==> config.mk <==
export PLATFORM = asap7
export DESIGN_NAME = sm3_msg_arb
export DESIGN_NICKNAME = d
export VERILOG_FILES = /design/src/rtl/sm3_arb_pkg.sv /design/src/rtl/sm3_rr_pick.sv /design/src/rtl/sm3_msg_arb.sv
export SDC_FILE = /design/constraint.sdc
export NUM_CORES = 1
export LEC_CHECK = 0
export ABC_AREA = 0
export BUFFER_PORTS_ARGS = -buffer_cell BUFx2_ASAP7_75t_R
export CAP_MARGIN = 5
export CORE_UTILIZATION = 45
export CORNER = WC
export DETAILED_ROUTE_END_ITERATION = 10
export PLACE_DENSITY = 0.77
export SYNTH_ARGS = -nofsm -noshare
export SYNTH_HDL_FRONTEND = slang
export SYNTH_SLANG_ARGS = --single-unit
==> constraint.sdc <==
# times in ps, capacitances in fF
create_clock -name clk -period 1010 [get_ports clk]
set_input_delay 101 -clock clk [delete_from_list [all_inputs] [get_ports clk]]
set_output_delay 101 -clock clk [all_outputs]
set_load 1 [all_outputs]
==> src/rtl/sm3_arb_pkg.sv <==
// Shared types and widths for the SM3 message arbiter.
// The message word width follows the SM3 core build option.
package sm3_arb_pkg;

    typedef enum logic [1:0] {IDLE, XFER, WAIT_RES} sm3_arb_st_e;

    localparam int SM3_RES_W = 256;

`ifdef SM3_INPT_DW_64
    localparam int SM3_DW = 64;
`else
    localparam int SM3_DW = 32;
`endif

endpackage

==> src/rtl/sm3_rr_pick.sv <==
// Round-robin pick: first set request at or after ptr, wrapping.
// Combinational; no state, no backpressure.
module sm3_rr_pick #(
    parameter int N  = 2,
    parameter int IW = 1
) (
    input  logic [N-1:0]  req,
    input  logic [IW-1:0] ptr,
    output logic [N-1:0]  gnt,
    output logic [IW-1:0] idx,
    output logic          any
);

    logic [2*N-1:0] dbl;
    logic [2*N-1:0] masked;

    // Two copies of the request vector; masking the low copy below ptr makes
    // a plain lowest-bit priority encoder honour the wrap-around order.
    always_comb begin
        dbl    = {req, req};
        masked = '0;
        for (int j = 0; j < 2*N; j++) begin
            masked[j] = dbl[j] && (j >= int'(ptr));
        end
    end

    always_comb begin
        any = 1'b0;
        idx = '0;
        for (int j = 0; j < 2*N; j++) begin
            if (!any && masked[j]) begin
                any = 1'b1;
                idx = IW'((j >= N) ? (j - N) : j);
            end
        end
        gnt = any ? (N'(1) << idx) : '0;
    end

endmodule

==> src/rtl/sm3_msg_arb.sv <==
// Shares one SM3 core among N requesters, one whole message per grant, hash routed back.
// Grant 1 clk after vld; data path is combinational; result 1 clk after the core pulse.
module sm3_msg_arb
    import sm3_arb_pkg::*;
#(
    parameter int N  = 2,
    parameter int DW = SM3_DW,
    parameter int IW = (N > 1) ? $clog2(N) : 1
) (
    input  logic                 clk,
    input  logic                 rst_n,
    input  logic [N-1:0]         req_vld_i,
    input  logic [N*DW-1:0]      req_d_i,
    input  logic [N*DW/8-1:0]    req_vld_byte_i,
    input  logic [N-1:0]         req_lst_i,
    output logic [N-1:0]         req_rdy_o,
    output logic                 msg_inpt_vld_o,
    output logic [DW-1:0]        msg_inpt_d_o,
    output logic [DW/8-1:0]      msg_inpt_vld_byte_o,
    output logic                 msg_inpt_lst_o,
    input  logic                 msg_inpt_rdy_i,
    input  logic                 cmprss_otpt_vld_i,
    input  logic [SM3_RES_W-1:0] cmprss_otpt_res_i,
    output logic [N-1:0]         res_vld_o,
    output logic [SM3_RES_W-1:0] res_o,
    output logic [IW-1:0]        owner_o,
    output logic                 busy_o,
    output logic                 err_o
);

    sm3_arb_st_e   state;
    logic [IW-1:0] rr_ptr;
    logic [N-1:0]  pick_gnt;
    logic [IW-1:0] pick_idx;
    logic          pick_any;

    sm3_rr_pick #(.N(N), .IW(IW)) u_pick (
        .req (req_vld_i),
        .ptr (rr_ptr),
        .gnt (pick_gnt),
        .idx (pick_idx),
        .any (pick_any)
    );

    always_comb begin
        msg_inpt_vld_o      = 1'b0;
        msg_inpt_d_o        = '0;
        msg_inpt_vld_byte_o = '0;
        msg_inpt_lst_o      = 1'b0;
        req_rdy_o           = '0;
        if (state == XFER) begin
            for (int k = 0; k < N; k++) begin
                if (owner_o == IW'(k)) begin
                    msg_inpt_vld_o      = req_vld_i[k];
                    msg_inpt_d_o        = req_d_i[k*DW +: DW];
                    msg_inpt_vld_byte_o = req_vld_byte_i[k*(DW/8) +: DW/8];
                    msg_inpt_lst_o      = req_lst_i[k];
                    req_rdy_o[k]        = msg_inpt_rdy_i;
                end
            end
        end
    end

    assign busy_o = (state != IDLE);

    always_ff @(posedge clk) begin
        if (!rst_n) begin
            state     <= IDLE;
            rr_ptr    <= '0;
            owner_o   <= '0;
            res_vld_o <= '0;
            res_o     <= '0;
            err_o     <= 1'b0;
        end else begin
            res_vld_o <= '0;
            // A hash pulse outside WAIT_RES has no owner; flag it and drop it.
            if (cmprss_otpt_vld_i && (state != WAIT_RES)) begin
                err_o <= 1'b1;
            end
            case (state)
                IDLE: begin
                    if (pick_any) begin
                        owner_o <= pick_idx;
                        state   <= XFER;
                    end
                end
                XFER: begin
                    if (msg_inpt_vld_o && msg_inpt_rdy_i && msg_inpt_lst_o) begin
                        state <= WAIT_RES;
                    end
                end
                WAIT_RES: begin
                    if (cmprss_otpt_vld_i) begin
                        res_o     <= cmprss_otpt_res_i;
                        res_vld_o <= N'(1) << owner_o;
                        rr_ptr    <= (owner_o == IW'(N - 1)) ? '0 : owner_o + 1'b1;
                        state     <= IDLE;
                    end
                end
                default: state <= IDLE;
            endcase
        end
    end

endmodule
==> asap7_excerpts/config.mk <==
# Excerpt of asap7/config.mk
# The design's config.mk overrides what is set with ?=.
export DONT_USE_CELLS          = *x1p*_ASAP7* *xp*_ASAP7*
export DONT_USE_CELLS          += SDF* ICG*
export IO_PLACER_H             ?= M4
export IO_PLACER_V             ?= M5
export MIN_ROUTING_LAYER       ?= M2
export MIN_CLK_ROUTING_LAYER   ?= M4
export MAX_ROUTING_LAYER       ?= M7
==> asap7_excerpts/tech.lef <==
# Excerpt of asap7/lef/asap7_tech_1x_201209.lef
LAYER M1
  TYPE ROUTING ;
  DIRECTION VERTICAL ;
  PITCH 0.036 ;
  WIDTH 0.018 ;
END M1
LAYER M2
  TYPE ROUTING ;
  DIRECTION HORIZONTAL ;
  WIDTH 0.018 ;
  PITCH 0.045 0.036 ;
END M2
LAYER M3
  TYPE ROUTING ;
  DIRECTION VERTICAL ;
  PITCH 0.036 ;
  WIDTH 0.018 ;
END M3
LAYER M4
  TYPE ROUTING ;
  DIRECTION HORIZONTAL ;
  PITCH 0.048 ;
  WIDTH 0.024 ;
END M4
LAYER M5
  TYPE ROUTING ;
  DIRECTION VERTICAL ;
  PITCH 0.048 ;
  WIDTH 0.024 ;
END M5
LAYER M6
  TYPE ROUTING ;
  DIRECTION HORIZONTAL ;
  PITCH 0.064 ;
  WIDTH 0.032 ;
END M6
LAYER M7
  TYPE ROUTING ;
  DIRECTION VERTICAL ;
  PITCH 0.064 ;
  WIDTH 0.032 ;
  TYPE ROUTING ;
  DIRECTION VERTICAL ;
END M7
# Excerpt of asap7/lef/asap7sc7p5t_28_R_1x_220121a.lef
SITE asap7sc7p5t
  CLASS CORE ;
  SIZE 0.054 BY 0.270 ;
END asap7sc7p5t
==> asap7_excerpts/setRC.tcl <==
# Excerpt of asap7/setRC.tcl
# Resistance in kohm and capacitance in fF, per um of wire. Final timing uses extracted values instead.
set_layer_rc -layer M2 -resistance 4.62311E-02 -capacitance 1.84542E-01
set_layer_rc -layer M3 -resistance 3.63251E-02 -capacitance 1.53955E-01
set_layer_rc -layer M4 -resistance 2.03083E-02 -capacitance 1.89434E-01
set_layer_rc -layer M5 -resistance 1.93005E-02 -capacitance 1.71593E-01
set_layer_rc -layer M6 -resistance 1.18619E-02 -capacitance 1.76146E-01
set_layer_rc -layer M7 -resistance 1.25311E-02 -capacitance 1.47030E-01
set_wire_rc -signal -resistance 3.23151E-02 -capacitance 1.73323E-01
set_wire_rc -clock -resistance 5.13971E-02 -capacitance 1.44549E-01
==> asap7_excerpts/cells.lib <==
/* Parts of the Liberty data used for synthesis and timing (excerpt, values as in the source).
   Cells: for some kinds of gate, the type with the most instances after synthesis of the first run.
   It also covers part of the worst setup path after layout of the first run. Delay tables are given
   for some arcs of that path. All files have the units and conditions of the first. Everything else
   is left out. */
/* asap7/lib/NLDM/asap7sc7p5t_INVBUF_RVT_SS_nldm_220122.lib.gz */
library (asap7sc7p5t_INVBUF_RVT_SS_nldm_211120) {
  delay_model : table_lookup;
  capacitive_load_unit (1,ff);
  leakage_power_unit : "1pW";
  time_unit : "1ps";
  voltage_unit : "1V";
  nom_temperature : 100;
  nom_voltage : 0.63;
  operating_conditions (PVT_0P63V_100C) {
    process : 1;
    temperature : 100;
    voltage : 0.63;
  }
  lu_table_template (delay_template_7x7_x1) {
    variable_1 : input_net_transition;
    variable_2 : total_output_net_capacitance;
  }
  cell (BUFx2_ASAP7_75t_R) {
    area : 0.0729;
    leakage_power () {
      value : 1885.9;
    }
    pin (Y) {
      direction : output;
      function : "A";
    }
    pin (A) {
      direction : input;
      capacitance : 0.5065;
    }
  }
  cell (INVx1_ASAP7_75t_R) {
    area : 0.04374;
    leakage_power () {
      value : 707.158;
    }
    pin (Y) {
      direction : output;
      function : "!A";
    }
    pin (A) {
      direction : input;
      capacitance : 0.578766;
    }
  }
  cell (INVx2_ASAP7_75t_R) {
    area : 0.05832;
    pin (Y) {
      direction : output;
      function : "!A";
      timing () {
        related_pin : "A";
        timing_sense : negative_unate;
        timing_type : combinational;
        cell_fall (delay_template_7x7_x1) {
          index_1 ("5, 10, 20, 40, 80, 160, 320");
          index_2 ("1.44, 2.88, 5.76, 11.52, 23.04, 46.08, 92.16");
          values ( \
            "7.64839, 11.1772, 18.1694, 32.1173, 59.9632, 115.725, 227.122", \
            "9.46342, 13.0007, 20.0403, 33.9318, 61.8148, 117.44, 228.859", \
            "12.669, 16.7959, 23.8112, 37.7325, 65.6073, 121.241, 232.515", \
            "17.0873, 22.8326, 31.5101, 45.5291, 73.4547, 129.268, 240.304", \
            "23.0666, 31.2309, 43.3065, 60.842, 88.9141, 143.928, 254.577", \
            "31.041, 42.288, 59.2652, 84.1483, 119.386, 175.811, 286.956", \
            "41.5641, 57.5085, 81.2322, 115.708, 165.692, 236.708, 349.171" \
          );
        }
      }
    }
    pin (A) {
      direction : input;
      capacitance : 1.10936;
    }
  }
}
/* asap7/lib/NLDM/asap7sc7p5t_OA_RVT_SS_nldm_211120.lib.gz */
library (asap7sc7p5t_OA_RVT_SS_nldm_211120) {
  cell (OA211x2_ASAP7_75t_R) {
    area : 0.11664;
    leakage_power () {
      value : 2244.72;
    }
    pin (Y) {
      direction : output;
      function : "(A1 * B * C) + (A2 * B * C)";
    }
    pin (A1) {
      direction : input;
      capacitance : 0.452518;
    }
    pin (A2) {
      direction : input;
      capacitance : 0.481403;
    }
    pin (B) {
      direction : input;
      capacitance : 0.364942;
    }
    pin (C) {
      direction : input;
      capacitance : 0.375156;
    }
  }
}
/* asap7/lib/NLDM/asap7sc7p5t_SEQ_RVT_SS_nldm_220123.lib */
library (asap7sc7p5t_SEQ_RVT_SS_nldm_220123) {
  lu_table_template (delay_template_7x7) {
    variable_1 : input_net_transition;
    variable_2 : total_output_net_capacitance;
  }
  cell (DFFHQNx1_ASAP7_75t_R) {
    area : 0.2916;
    leakage_power () {
      value : 3148.24;
    }
    pin (QN) {
      direction : output;
      function : "IQN";
    }
    pin (CLK) {
      direction : input;
      capacitance : 0.446638;
    }
    pin (D) {
      direction : input;
      capacitance : 0.524726;
    }
    ff (IQN,IQNN) {
      clocked_on : "CLK";
      next_state : "!D";
    }
  }
  cell (DFFHQNx2_ASAP7_75t_R) {
    area : 0.30618;
    pin (QN) {
      direction : output;
      function : "IQN";
      timing () {
        related_pin : "CLK";
        timing_sense : non_unate;
        timing_type : rising_edge;
        cell_rise (delay_template_7x7) {
          index_1 ("5, 10, 20, 40, 80, 160, 320");
          index_2 ("1.44, 2.88, 5.76, 11.52, 23.04, 46.08, 92.16");
          values ( \
            "78.6896, 87.5683, 101.587, 124.244, 163.483, 238.068, 385.693", \
            "80.509, 89.3779, 103.4, 126.055, 165.297, 239.879, 387.504", \
            "84.1702, 93.0629, 107.081, 129.742, 168.996, 243.565, 391.19", \
            "90.9783, 99.8561, 113.881, 136.535, 175.774, 250.363, 397.988", \
            "101.407, 110.293, 124.314, 146.972, 186.205, 260.792, 408.424", \
            "116.182, 125.067, 139.105, 161.771, 201.016, 275.582, 423.209", \
            "136.863, 145.749, 159.786, 182.452, 221.697, 296.338, 443.947" \
          );
        }
      }
    }
    pin (CLK) {
      direction : input;
      capacitance : 0.44817;
    }
    pin (D) {
      direction : input;
      capacitance : 0.52508;
    }
    ff (IQN,IQNN) {
      clocked_on : "CLK";
      next_state : "!D";
    }
  }
}
### Yosys cells after proc, flatten, opt, wreduce, memory -nomap -nowiden

Index checks and enable logic that the tools add are counted.

| word-level totals | value |
|---|---|
| bits in registers | 263 |
| latch bits | 0 |
| RAM bits | 0 |
| bits in read-only memories | 0 |
| output and inout port bits | 301 |
| word-level logic and storage cells | 54 |
| memories | 0 |

| cells by class | value |
|---|---|
| $add $sub $neg | 1 |
| $mul | 0 |
| divide/modulo/power cells | 0 |
| order comparisons | 1 |
| eq/ne operators | 6 |
| shift operators | 1 |
| muxes and demuxes | 23 |
| bitwise operators | 0 |
| reductions and logical operators | 16 |

Operators by type and width:

| cell | count |
|---|---|
| $mux 32 | 2 |
| $mux 1 | 14 |
| $mux 2 | 4 |
| $mux 4 | 2 |
| $logic_and 1x1->1 | 7 |
| $ne 2x2->1 const B | 3 |
| $pmux 2 s3 | 1 |
| $reduce_and 3->1 | 2 |
| $reduce_and 2->1 | 2 |
| $logic_not 1->1 | 3 |
| $eq 2x1->1 const B | 1 |
| $eq 2x2->1 const B | 1 |
| $logic_not 2->1 | 1 |
| $ne 2x1->1 const B | 1 |
| $reduce_bool 2->1 | 1 |
| $shl 1x1->2 const A | 1 |
| $add 1x1->1 const B | 1 |
| $ge 1x1->1 const A | 1 |

### Depth between registers and ports, before layout

Gate-level depths: netlist of the first run.

| logic depth | value |
|---|---|
| depth in word-level cells | 14 |
| gate-level depth with buffers | 7 |
| depth with buffers taken out | 4 |

### Modules after synthesis

Synthesis of the first run repeated with hierarchy kept, for this count alone.

| second synthesis, totals | value |
|---|---|
| cell total of the unflattened synthesis | 1535 |
| area total of the unflattened synthesis | 187.368 µm² |

Modules (own cells, without submodules):

| module | instances | cells each | area an instance (µm²) | seq. area each (µm²) |
|---|---|---|---|---|
| sm3_msg_arb | 1 | 1530 | 186.901 | 76.691 |
| sm3_rr_pick | 1 | 5 | 0.467 | 0.000 |

### Worst setup path before layout of the first run

Ideal clock, no wire load.

| path | value |
|---|---|
| path type | register -> register |
| from | reg state[0] |
| to | reg res_o[162] |
| data arrival time | 384.1 ps |
| setup slack | 617.5 ps |
| cell stages (with the launch flop) | 8 |
| path buffers | 3 |
| period minus slack after synthesis | 392.5 ps |
| path through | DFFHQNx1 -> INVx2 -> OR3x2 -> BUFx4f -> BUFx3 -> OR2x2 -> OA211x2 -> BUFx2 |

| between the ends | value |
|---|---|
| word-level cells in the longest chain between the ends | 2 |

RTL lines:

| what | RTL line | RTL |
|---|---|---|
| from (decl) | sm3_msg_arb.sv:31 | `sm3_arb_st_e state;` |
| from (signal assigned) | sm3_msg_arb.sv:68 | `state <= IDLE;` |
| from (signal assigned) | sm3_msg_arb.sv:84 | `state <= XFER;` |
| from (signal assigned) | sm3_msg_arb.sv:89 | `state <= WAIT_RES;` |
| $eq 2x2->1 | sm3_msg_arb.sv:80 | `case (state)` |
| $reduce_and 2->1 (no source line) | -- |  |
| to (signal assigned) | sm3_msg_arb.sv:94 | `res_o <= cmprss_otpt_res_i;` |
| to (decl) | sm3_msg_arb.sv:25 | `output logic [SM3_RES_W-1:0] res_o,` |

Every way passes these cells.
A chain may end at the register's enable or synchronous reset.

### Worst setup path in the final report of the first run

| path | value |
|---|---|
| from | reg owner_o |
| to | out msg_inpt_lst_o |

| between the ends | value |
|---|---|
| word-level cells in the longest chain between the ends | 2 |

RTL lines:

| what | RTL line | RTL |
|---|---|---|
| from (decl) | sm3_msg_arb.sv:26 | `output logic [IW-1:0] owner_o,` |
| from (signal assigned) | sm3_msg_arb.sv:83 | `owner_o <= pick_idx;` |
| $mux 1 | sm3_msg_arb.sv:53 | `if (owner_o == IW'(k)) begin` |
| $mux 1 | sm3_msg_arb.sv:51 | `if (state == XFER) begin` |
| to (decl) | sm3_msg_arb.sv:20 | `output logic msg_inpt_lst_o,` |

Every way passes these cells.

### Use of the excerpt's cells after synthesis of the first run

Instances and area:

| library cell | count | total area (µm²) |
|---|---|---|
| BUFx2 | 309 | 22.526 |
| DFFHQNx1 | 263 | 76.691 |
| INVx1 | 263 | 11.504 |
| OA211x2 | 258 | 30.093 |
| INVx2 | 1 | 0.058 |
| types not in the excerpt (13) | 435 | 38.637 |
| all cells | 1529 | 179.509 |

### Worst setup path after layout of the first run, arc by arc

With extracted wires. A load is pins plus wire; the timer also models wire resistance, so a delay can differ from the table's value at that load.

| start of the path | value |
|---|---|
| path type | register -> output |
| launch clock arrival | 135.4 ps |

Arc by arc:

| library cell | arc | edge in and out | input wire delay (ps) | input slew (ps) | load capacitance (fF) | arc delay (ps) |
|---|---|---|---|---|---|---|
| DFFHQNx2 | CLK->QN | rise->rise | 0.0 | 20.3 | 24.70 | 171.7 |
| INVx2 | A->Y | rise->fall | 6.5 | 203.7 | 27.22 | 139.1 |
| AO21x1 | A1->Y | fall->fall | 7.8 | 184.2 | 1.19 | 66.5 |
| AND2x2 | B->Y | fall->fall | 0.1 | 24.1 | 0.95 | 33.6 |
| BUFx2 | A->Y | fall->fall | 0.1 | 18.2 | 1.56 | 32.6 |

| at the end point | value |
|---|---|
| data arrival time | 593.6 ps |
| required time | 909.0 ps |
| setup slack | 315.4 ps |

==> impl_results.md, run 1 <==
- Ant. Diodes: 0
- Core Util, Final: 54.0%
- GPL Wtd Cong: 0.703
- Routed vias: 13401
- Worst VDD drop: 0.795 mV
- GRT overflow: 0
- Buffers on Ports: roughly 640
- CP Data Arrival Time: 594 ps
- Synth cell types: 18
- Crit-path leading delay family: buffers and inverters
- Clk slew on worst S/H paths: 20 ps
- Critical Path RT: 909 ps
- Clock Path Buffers: 3
- Clock latency on the worst-skew pair: 136 ps
- Die area: between 400 and 500 um^2
- Final Hold Fails: 0
- Total global-route track usage: 10.9%
- Commonest cells after routing, fill and taps aside: BUFx2, INVx1, DFFHQNx1
- FMAX: 1440 MHz
- WS Path Type: flop to output pin
- Power Dens Cells: 2340 nW/um^2
- Setup TNS: 0 ps
- Syn Nets: 1865
- Crit path largest cell delay: between 150 and 200 ps
- Row count: 73
- Core region area: just under 400 um^2
- Critical Path Source Type: flop
- Root Driver: BUFx4
- CTS tree: built
- Clock sink total: ~260
- Yosys reg bits: about 260
- DIE WIDTH: between 20 and 25 um
- Setup Buffers After CTS: 0
- Routed wire per std cell: 2.25 um
- Chip Height: about 22 um
- Hold Path Class: input pin to flop
- I/O pin count: 637
- CP Depth: 4
- Post-route clock period utilization: around 69%
- Vias per Instance: 6.63
- CP cell instances: INVx2 > AO21x1 > AND2x2 > BUFx2
- Synth warn: 1
- # DRC: 0
- First-pass GRT wire length: ~6700 um
- Post-synthesis average cell area: approximately 0.12 um^2
- Detailed Place HPWL: 3470 um
- Slowest-stage cell, CP: DFFHQNx2
- Max-slew headroom: -1.27%
- DR pass1 iterations: 4
- Tightest Pin Transition: 324 ps
- Critical path peak fanout: 42
- Worst setup skew after layout: 6.77 ps
- Hold Buf Count CTS: 0
- PostCTS Resize Cnt: 0
- Largest net degree at the start of global routing: 133
- Failing checks: slew limit
- Status: complete, but fails checks
- Hold depth: 3
- Static Leak: 3230 nW
- Max Slew Vio Count: 18
- Routed Antenna Nets: 0
- Fraction of layout cells with a size suffix above 1: a little over two thirds
- Commonest non-fill, non-tap cell in the layout: BUFx2
- Initial core utilization: 45.7%
- Vias in the first global route: 12788
- Final worst path period need: 695 ps
- RSZ-0062 raised after global routing: no
- Area grow syn2layout: 18.2%
- Cts bufs inserted: 34
- Worst setup EP type: output pin
- Total number of H-tree levels: 2
- Initial DRC Count: 417
- Routed wire length: around 4500 um
- Mapped Cells: 1529
- Max-cap check violation count: 0
- Cell Area, Synth: 180 um^2
- CP Buf/Inv Count: 2
- Final layout net count: 2191
- FF-to-FF path depth: 4
- Sequential fraction of the synthesis area: 42.7%
- Setup violations, final: 0
- FF-to-FF setup slack: approximately 470 ps
==> sequential cells by signal, summed over array words and instances, names as in the netlist <==
name,cells
state,2
owner_o,1
err_o,1
rr_ptr,1
res_o,256
res_vld_o,2
==> cell families (layout without fill, tap and decap cells) <==
kind of cell | after synthesis | in the layout | share of synthesized area [%]
simple gates | 346 | 346 | 16.9
flops | 263 | 263 | 42.7
buf+inv | 618 | 964 | 21.4
compound gates | 302 | 302 | 19.0
==> layer usage <==
| metal | vias up | GRT usage (%) | share of wire, % | wire length [um] |
|---|---|---|---|---|
| M2 | 6677 | 20.4 | 31 | 1410 |
| M6 | 0 | 0 | 0 | 0 |
| M1 | 5210 | - | - | - |
| M3 | 1130 | 19.5 | 41 | 1880 |
| M5 | 2 | 6.41 | 10 | 458 |
| M7 | - | 0 | 0 | 0 |
| M4 | 382 | 8.15 | 18 | 798 |
==> final cells by class <==
type / count / area, um^2
Inverter: 264 / 11.6
Clock buffer: 54 / 7.76
Fill cell: 1968 / 181
Tap cell: 146 / 4.26
Clock inverter: 2 / 0.146
Multi-Input combinational cell: 648 / 64.4
Timing Repair Buffer: 644 / 47.3
Sequential cell: 263 / 76.7
==> worst paths after layout <==
check,startpoint,end
worst max-delay path,owner_o$_SDFFE_PN0P_,msg_inpt_lst_o
worst min-delay path,req_vld_i[1],owner_o$_SDFFE_PN0P_
worst max register to register,state[1]$_SDFFE_PN0P_,res_o[76]$_SDFFE_PN0P_
worst min register to register,err_o$_SDFFE_PN0P_,err_o$_SDFFE_PN0P_
==> power by group <==
part           switching (mW)  internal, mW  total (mW)
Sequential            0.00155         0.248       0.250
Clock                  0.0844         0.110       0.195
Combinational          0.0189        0.0300      0.0513
==> cell usage after synthesis <==
cell      number  area (um^2)
BUFx2        309         22.5
DFFHQNx1     263         76.7
INVx1        263         11.5
OA211x2      258         30.1
OR2x2        256         22.4
AND2x2        77         6.74
AO21x1        38         3.32
BUFx3         32         2.80
BUFx4f        11         1.28
AND3x1         6        0.525
OA21x2         5        0.510
NAND2x1        3        0.262
AND4x1         2        0.204
BUFx6f         2        0.292
INVx2          1       0.0583
NOR2x1         1       0.0875
OAI21x1        1        0.117
OR3x2          1        0.102
==> through the flow <==
step           setup WS (ps)  hold WS (ps)  total power [mW]  instance area [um^2]  std cells
6_report                 315          32.5             0.496                   212       2021
5_1_grt                  287          18.3             0.510                   212       2021
4_1_cts                  314          23.1             0.499                   212       2021
3_5_place_dp             466           103             0.310                   204       1965
3_3_place_gp             470           102             0.309                   204       1965
2_1_floorplan            617           104             0.287                   180       1529
==> worst reg2reg max path, stage delays in order, from the launching register on <==
cell and delay (ps):
DFFHQNx1 108, INVx1 33, AND3x1 104, BUFx5 116, OA211x2 154
No activity file was read; power rests on OpenSTA's default activity.
==> run 2: changes to the inputs <==
--- a/config.mk
+++ b/config.mk
@@ -8,10 +8,10 @@
 export ABC_AREA = 0
 export BUFFER_PORTS_ARGS = -buffer_cell BUFx2_ASAP7_75t_R
 export CAP_MARGIN = 5
-export CORE_UTILIZATION = 45
+export CORE_UTILIZATION = 44
 export CORNER = WC
 export DETAILED_ROUTE_END_ITERATION = 10
-export PLACE_DENSITY = 0.77
+export PLACE_DENSITY = 0.78
 export SYNTH_ARGS = -nofsm -noshare
 export SYNTH_HDL_FRONTEND = slang
 export SYNTH_SLANG_ARGS = --single-unit
==> constraint.sdc (replaced) <==
# times in ps, capacitances in fF
create_clock -name clk -period 630 [get_ports clk]
set_input_delay 63 -clock clk [delete_from_list [all_inputs] [get_ports clk]]
set_output_delay 63 -clock clk [all_outputs]
set_load 1 [all_outputs]
==> run 2 against run 1 <==
  * Sequential cell count unchanged
  * Global-route usage increased by 0.71 points
  * Clock power grew 54%
  * The flow now finishes without violations
  * Clock skew is 6.2 ps higher
  * Register-to-register slack got worse by 330 ps
  * Critical endpoint is now msg_inpt_d_o[1]
  * Sequential share of layout area fell by 3.2 points
  * Sequential power grew 60%
  * Total power grew 63%
  * Setup slack worse by 270 ps
  * Critical path depth grew 1
  * First-iteration DRC count is 15% lower
  * Routed wire length is 9.7% higher
==> impl_results.md, run 2 (synthesis results as in run 1) <==
- Status: finished, final reports clean
- Final instance count without filler cells: 2313 (+14%)
- Die area: 493 um^2 (+2.1%)
- I/O pin count: 637 (unchanged)
- DR pass1 iterations: 4 (unchanged)
- Core region area: 402 um^2 (+2.5%)
- WS Path Type: flop to output pin
- DP Area: 206 um^2 (+0.66%)
- GPL Wtd Cong: 0.665 (-5.4%)
- Row count: 74 (+1.4%)
- Chip Height: 22.2 um (+1.0%)
- Area grow syn2layout: 29.8%
- Max-cap check violation count: 0 (unchanged)
- Routed wire per std cell: 2.16 um (-4.1%)
- Power, Total: 806 uW (+63%)
- RSZ-0062 raised after global routing: no
- Initial core utilization: 44.6% (-1.1 points)
- Worst VDD drop: 1.64 mV (+110%)
- Setup TNS: 0 ps (unchanged)
- # DRC: 0 (unchanged)
- Ant. Diodes: 0 (unchanged)
- Hold_ws: 12.7 ps (-19.9 ps)
- Hold Buf Count CTS: 266 (+266)
- Largest net degree at the start of global routing: 125 (-6.0%)
- Static Leak: 3520 nW (+8.9%)
- Routed vias: 15014 (+12%)
- Critical path peak fanout: 41 (-2.4%)
- Biggest regs: res_o (256), res_vld_o (2), state (2)
- Initial DRC Count: 355 (-15%)
- Routed Antenna Nets: 0 (unchanged)
- Post-route clock period utilization: 92.1%
- Fraction of layout cells with a size suffix above 1: 73.4% (+4.1 points)
- Max FFs per register: 256 (unchanged)
- Hold depth: 4 (+1)
- Buffers on Ports: 636 (unchanged)
- Tightest Pin Transition: 284 ps (-39.6 ps)
- Commonest non-fill, non-tap cell in the layout: BUFx2
- FF-to-FF setup slack: 144 ps (-326 ps)
- Clock sink total: 263 (unchanged)
- Hold Path Class: input pin to flop
- Detailed Place HPWL: 3590 um (+3.6%)
- Clk slew on worst S/H paths: 24 ps (+3 ps)
- GRT overflow: 0 (unchanged)
- Final Hold Fails: 0 (unchanged)
- Hold Path Origin: cmprss_otpt_res_i[129]
- Clock Path Buffers: 3 (unchanged)
- Register bank with the most flops: res_o
- Worst r2r src: state[0]$_SDFFE_PN0P_
- Critical Path Source Type: flop
- Routed wire length: 4990 um (+9.7%)
- Final instance area: 233 um^2 (+9.9%)
- Cts bufs inserted: 31 (-8.8%)
- Final worst path period need: 580 ps
- CP Data Arrival Time: 517 ps (-77 ps)
- Vias per Instance: 6.49 (-2.1%)
- Power Dens Cells: 3460 nW/um^2 (+48%)
- Max Slew Vio Count: 0 (-18)
- Commonest cells after routing, fill and taps aside: BUFx2, INVx1, DFFHQNx1
- Critical Path RT: 567 ps (-342 ps)
- R2r endpoint: res_o[244]$_SDFFE_PN0P_
- Setup Buffers After CTS: 0 (unchanged)
- Worst setup EP type: output pin
- Total global-route track usage: 11.6% (+0.71 points)
- Worst setup skew after layout: 13.0 ps (+6.19 ps)
- Root Driver: BUFx4
- First-pass GRT wire length: 7430 um (+10%)
- DIE WIDTH: 22.2 um (+1.0%)
- PostCTS Resize Cnt: 0 (unchanged)
- Cells after DPL: 1983 (+0.92%)
- FMAX: around 1700 MHz
- Setup violations, final: 0 (unchanged)
- Clock latency on the worst-skew pair: 151 ps (+15 ps)
- Vias in the first global route: 14782 (+16%)
- Total number of H-tree levels: 1 (-1)
- CTS tree: built
- Final layout net count: 2477 (+13%)
- Max-slew headroom: 11.1% (+12 points)
- FF-to-FF path depth: 5 (+1)
- Worst Hold End: res_o[129]$_SDFFE_PN0P_
## run 2: changes by cell type in the layout (fill, tap and decap cells not counted)
cell    before  now
BUFx3        0    5
BUFx8       30   28
BUFx10       2    1
BUFx4        5    3
BUFx5        2    3
BUFx2      647  936
## run 2: report_power, final
group | internal (mW) | switching, mW | total [mW]
clock | 0.166 | 0.134 | 0.300
sequential | 0.397 | 0.00158 | 0.400
combinational | 0.0650 | 0.0389 | 0.107
## run 2: worst max-delay path by stage
stage / depth (start not counted) / endpoint / startpoint
floorplan: 7 / res_o[162]$_SDFFE_PN0P_ / state[0]$_SDFFE_PN0P_
global placement: 5 / res_o[200]$_SDFFE_PN0P_ / state[0]$_SDFFE_PN0P_
detailed placement: 5 / res_o[165]$_SDFFE_PN0P_ / state[0]$_SDFFE_PN0P_
CTS: 5 / msg_inpt_vld_o / owner_o$_SDFFE_PN0P_
global route: 5 / msg_inpt_d_o[1] / owner_o$_SDFFE_PN0P_
finish: 5 / msg_inpt_d_o[1] / owner_o$_SDFFE_PN0P_
## run 2: critical path: stages, from the launching register on
cell,delay (ps)
DFFHQNx2,97
BUFx2,92
AND2x2,66
AO21x1,35
AND2x2,34
BUFx2,33
## run 2: routing by layer
metal | track usage (%) | vias to the layer above | routed length [um]
M7 | 0 | - | 0
M2 | 22.8 | 7471 | 1520
M6 | 0 | 0 | 0
M4 | 6.22 | 376 | 822
M5 | 4.65 | 0 | 374
M1 | - | 5786 | -
M3 | 23.4 | 1381 | 2270
## run 2: area by class of cell
type / count / area, um^2
timing repair buffer: 933 / 68.5
tap: 148 / 4.32
sequential: 263 / 76.7
multi-input combinational: 648 / 64.4
clock buffer: 55 / 7.44
fill: 1727 / 169
clock inverter: 2 / 0.146
inverter: 264 / 11.6
## run 2: stage by stage
stage               setup WS [ps]  utilization (%)
floorplan                     237                -
global placement              172             51.1
detailed placement            163             51.1
CTS                          46.8             57.8
global route                 26.7             57.9
finish                       50.0             57.9
==> run 3: changes to the inputs <==
--- a/config.mk
+++ b/config.mk
@@ -8,10 +8,12 @@
 export ABC_AREA = 0
 export BUFFER_PORTS_ARGS = -buffer_cell BUFx2_ASAP7_75t_R
 export CAP_MARGIN = 5
-export CORE_UTILIZATION = 44
+export CORE_UTILIZATION = 45
 export CORNER = WC
 export DETAILED_ROUTE_END_ITERATION = 10
-export PLACE_DENSITY = 0.78
+export PLACE_DENSITY = 0.76
 export SYNTH_ARGS = -nofsm -noshare
 export SYNTH_HDL_FRONTEND = slang
+export SYNTH_HIERARCHICAL = 1
+export SYNTH_MINIMUM_KEEP_SIZE = 0
 export SYNTH_SLANG_ARGS = --single-unit
==> constraint.sdc (replaced) <==
# times in ps, capacitances in fF
create_clock -name clk -period 570 [get_ports clk]
set_input_delay 57 -clock clk [delete_from_list [all_inputs] [get_ports clk]]
set_output_delay 57 -clock clk [all_outputs]
set_load 1 [all_outputs]
==> run 3 against run 2 <==
  * Register-to-register slack worse by 45 ps
  * Sequential share of layout area is 0.068 points lower
  * Total power increased by 15%
  * Die area up 1.8%
  * Routed wire length is 0.84% lower
  * Hold slack improved by 4.1 ps
  * Clock power is 21% higher
  * Critical path type unchanged
  * Highest routed layer unchanged
==> impl_results.md, run 3 <==
- Status: finished, final reports clean
- Fraction of layout cells with a size suffix above 1: 73.3% (-0.15 points)
- R2r endpoint: res_o[112]$_SDFFE_PN0P_
- Clk slew on worst S/H paths: 22 ps (-2 ps)
- CTS tree: built
- Post-synthesis average cell area: 0.122 um^2 (+4.0%)
- Clock sink total: 263 (unchanged)
- Cells after DPL: 1992 (+0.45%)
- Row count: 75 (+1.4%)
- Total number of H-tree levels: 2 (+1)
- Initial core utilization: 45.4% (+0.80 points)
- Clock latency on the worst-skew pair: 136 ps (-14 ps)
- Setup Buffers After CTS: 0 (unchanged)
- Cell Area, Synth: 187 um^2 (+4.3%)
- Hold Path Origin: cmprss_otpt_vld_i
- Routed vias: 15058 (+0.29%)
- M3 Routed Length: 2330 um (+2.6%)
- Critical Path Source Type: flop
- Critical path peak fanout: 41 (unchanged)
- Worst VDD drop: 2.10 mV (+28%)
- Routed Antenna Nets: 0 (unchanged)
- Buffers on Ports: 636 (unchanged)
- Hold Path Class: input pin to flop
- Mapped Cells: 1533 (+0.26%)
- CP Launch Point: state[0]$_SDFFE_PN0P_
- DIE WIDTH: 22.4 um (+0.88%)
- Syn Nets: 1869 (+0.21%)
- First-pass GRT wire length: 7560 um (+1.8%)
- GPL Wtd Cong: 0.622 (-6.4%)
- Worst setup EP type: output pin
- Routed wire length: 4950 um (-0.84%)
- Vias per Instance: 6.52 (+0.42%)
- Power Dens Cells: 3990 nW/um^2 (+15%)
- FF-to-FF path depth: 5 (unchanged)
- Total global-route track usage: 11.6% (-0.073 points)
- Final instance area: 233 um^2 (+0.19%)
- Initial DRC Count: 342 (-3.7%)
- Chip Height: 22.4 um (+0.88%)
- Max FFs per register: 256 (unchanged)
- Final layout net count: 2472 (-0.20%)
- Total area of sequential cells: 76.7 um^2 (about the same)
- Layout fillers: 1850 (+7.1%)
- Synth warn: 33 (+32)
- DR pass1 iterations: 4 (unchanged)
- GRT overflow: 0 (unchanged)
- Tightest Pin Transition: 280 ps (-4.71 ps)
- Setup violations, final: 0 (unchanged)
- M4 WL: 748 um (-9.0%)
- Max-cap check violation count: 0 (unchanged)
- Multi-input combinational cell area: 64.4 um^2 (about the same)
- Final instance count without filler cells: 2310 (-0.13%)
- Post-route clock period utilization: 94.2%
- Area grow syn2layout: 24.7%
- Commonest non-fill, non-tap cell in the layout: BUFx2
- Static Leak: 3530 nW (+0.38%)
- Worst r2r src: state[0]$_SDFFE_PN0P_
- FMAX: 1860 MHz
- I/O pin count: 637 (unchanged)
- RSZ-0062 raised after global routing: no
- Worst setup skew after layout: 7.75 ps (-5.21 ps)
- Core Util, Final: 56.6% (-1.3 points)
- Core region area: 412 um^2 (+2.4%)
- Vias in the first global route: 14963 (+1.2%)
- Max-slew headroom: 12.6% (+1.5 points)
- Ant. Diodes: 0 (unchanged)
- FF-to-FF setup slack: 100 ps (-45 ps)
- Commonest cells after routing, fill and taps aside: BUFx2, INVx1, DFFHQNx1
- Register bank with the most flops: res_o
- Cts bufs inserted: 34 (+9.7%)
- Setup TNS: 0 ps (unchanged)
- # DRC: 0 (unchanged)
- Max Slew Vio Count: 0 (unchanged)
- Die area: 501 um^2 (+1.8%)
- CP Data Arrival Time: 480 ps (-37 ps)
- Wire length on M2: 1520 um (+0.20%)
- Detailed Place HPWL: 3560 um (-0.72%)
- Root Driver: BUFx4
- Routed wire per std cell: 2.14 um (-0.71%)
- WS Path Type: flop to output pin
- Largest net degree at the start of global routing: 115 (-8.0%)
- Final Hold Fails: 0 (unchanged)
- DP Area: 206 um^2 (+0.29%)
- Critical Path RT: 513 ps (-54 ps)
- Clock Path Buffers: 3 (unchanged)
- Biggest regs: res_o (256), res_vld_o (2), state (2)
- Final worst path period need: 537 ps
- CP endpoint: req_rdy_o[1]
==> run 3: worst min path at each step <==
stage / end / cells after the start
6_report: err_o$_SDFFE_PN0P_ / 4
5_1_grt: err_o$_SDFFE_PN0P_ / 4
4_1_cts: res_o[189]$_SDFFE_PN0P_ / 3
3_5_place_dp: err_o$_SDFFE_PN0P_ / 2
3_3_place_gp: err_o$_SDFFE_PN0P_ / 2
2_1_floorplan: err_o$_SDFFE_PN0P_ / 2
==> run 3: layout make-up <==
class | instances | share of cell area [%]
flip-flops and latches | 263 | 32.8
inverters | 266 | 5.00
clock buffers | 60 | 3.64
repair buffers | 923 | 29.1
well taps | 150 | 1.87
multi-input cells | 648 | 27.6
==> run 3: critical path: stages, from the launching register on <==
cell and delay, ps:
DFFHQNx1 103, INVx2 30, AND2x2 109, AND3x1 59
BUFx2 31
==> run 3: power breakdown <==
part	switching [mW]	internal (mW)	leakage, nW
Sequential	0.00186	0.440	662
Clock	0.151	0.213	153
Combinational	0.0467	0.0747	2720
Total	0.200	0.728	3530
==> run 3: routing by layer <==
metal / vias up / share of wire, % / GRT usage (%)
M7: - / 0 / 0
M6: 0 / 0 / 0
M5: 0 / 7.0 / 4.71
M4: 385 / 15 / 6.30
M3: 1316 / 47 / 23.4
M2: 7582 / 31 / 22.3
M1: 5775 / - / -
==> run 3: repair_timing <==
action | 4_1_cts | 5_1_grt
endpoints found under the setup margin | 0 | 19
hold buffers | 256 | 2
gates resized for setup | 0 | 1
hold endpoints to repair | 256 | 2
==> run 3: metrics by stage <==
stage / power, mW / hold slack [ps] / setup WS, ps
2_1_floorplan: 0.517 / 95.1 / 177
3_3_place_gp: 0.555 / 102 / 123
3_5_place_dp: 0.555 / 103 / 116
4_1_cts: 0.931 / 0.415 / 10.9
5_1_grt: 0.954 / 2.77 / 4.80
6_report: 0.931 / 16.7 / 33.2
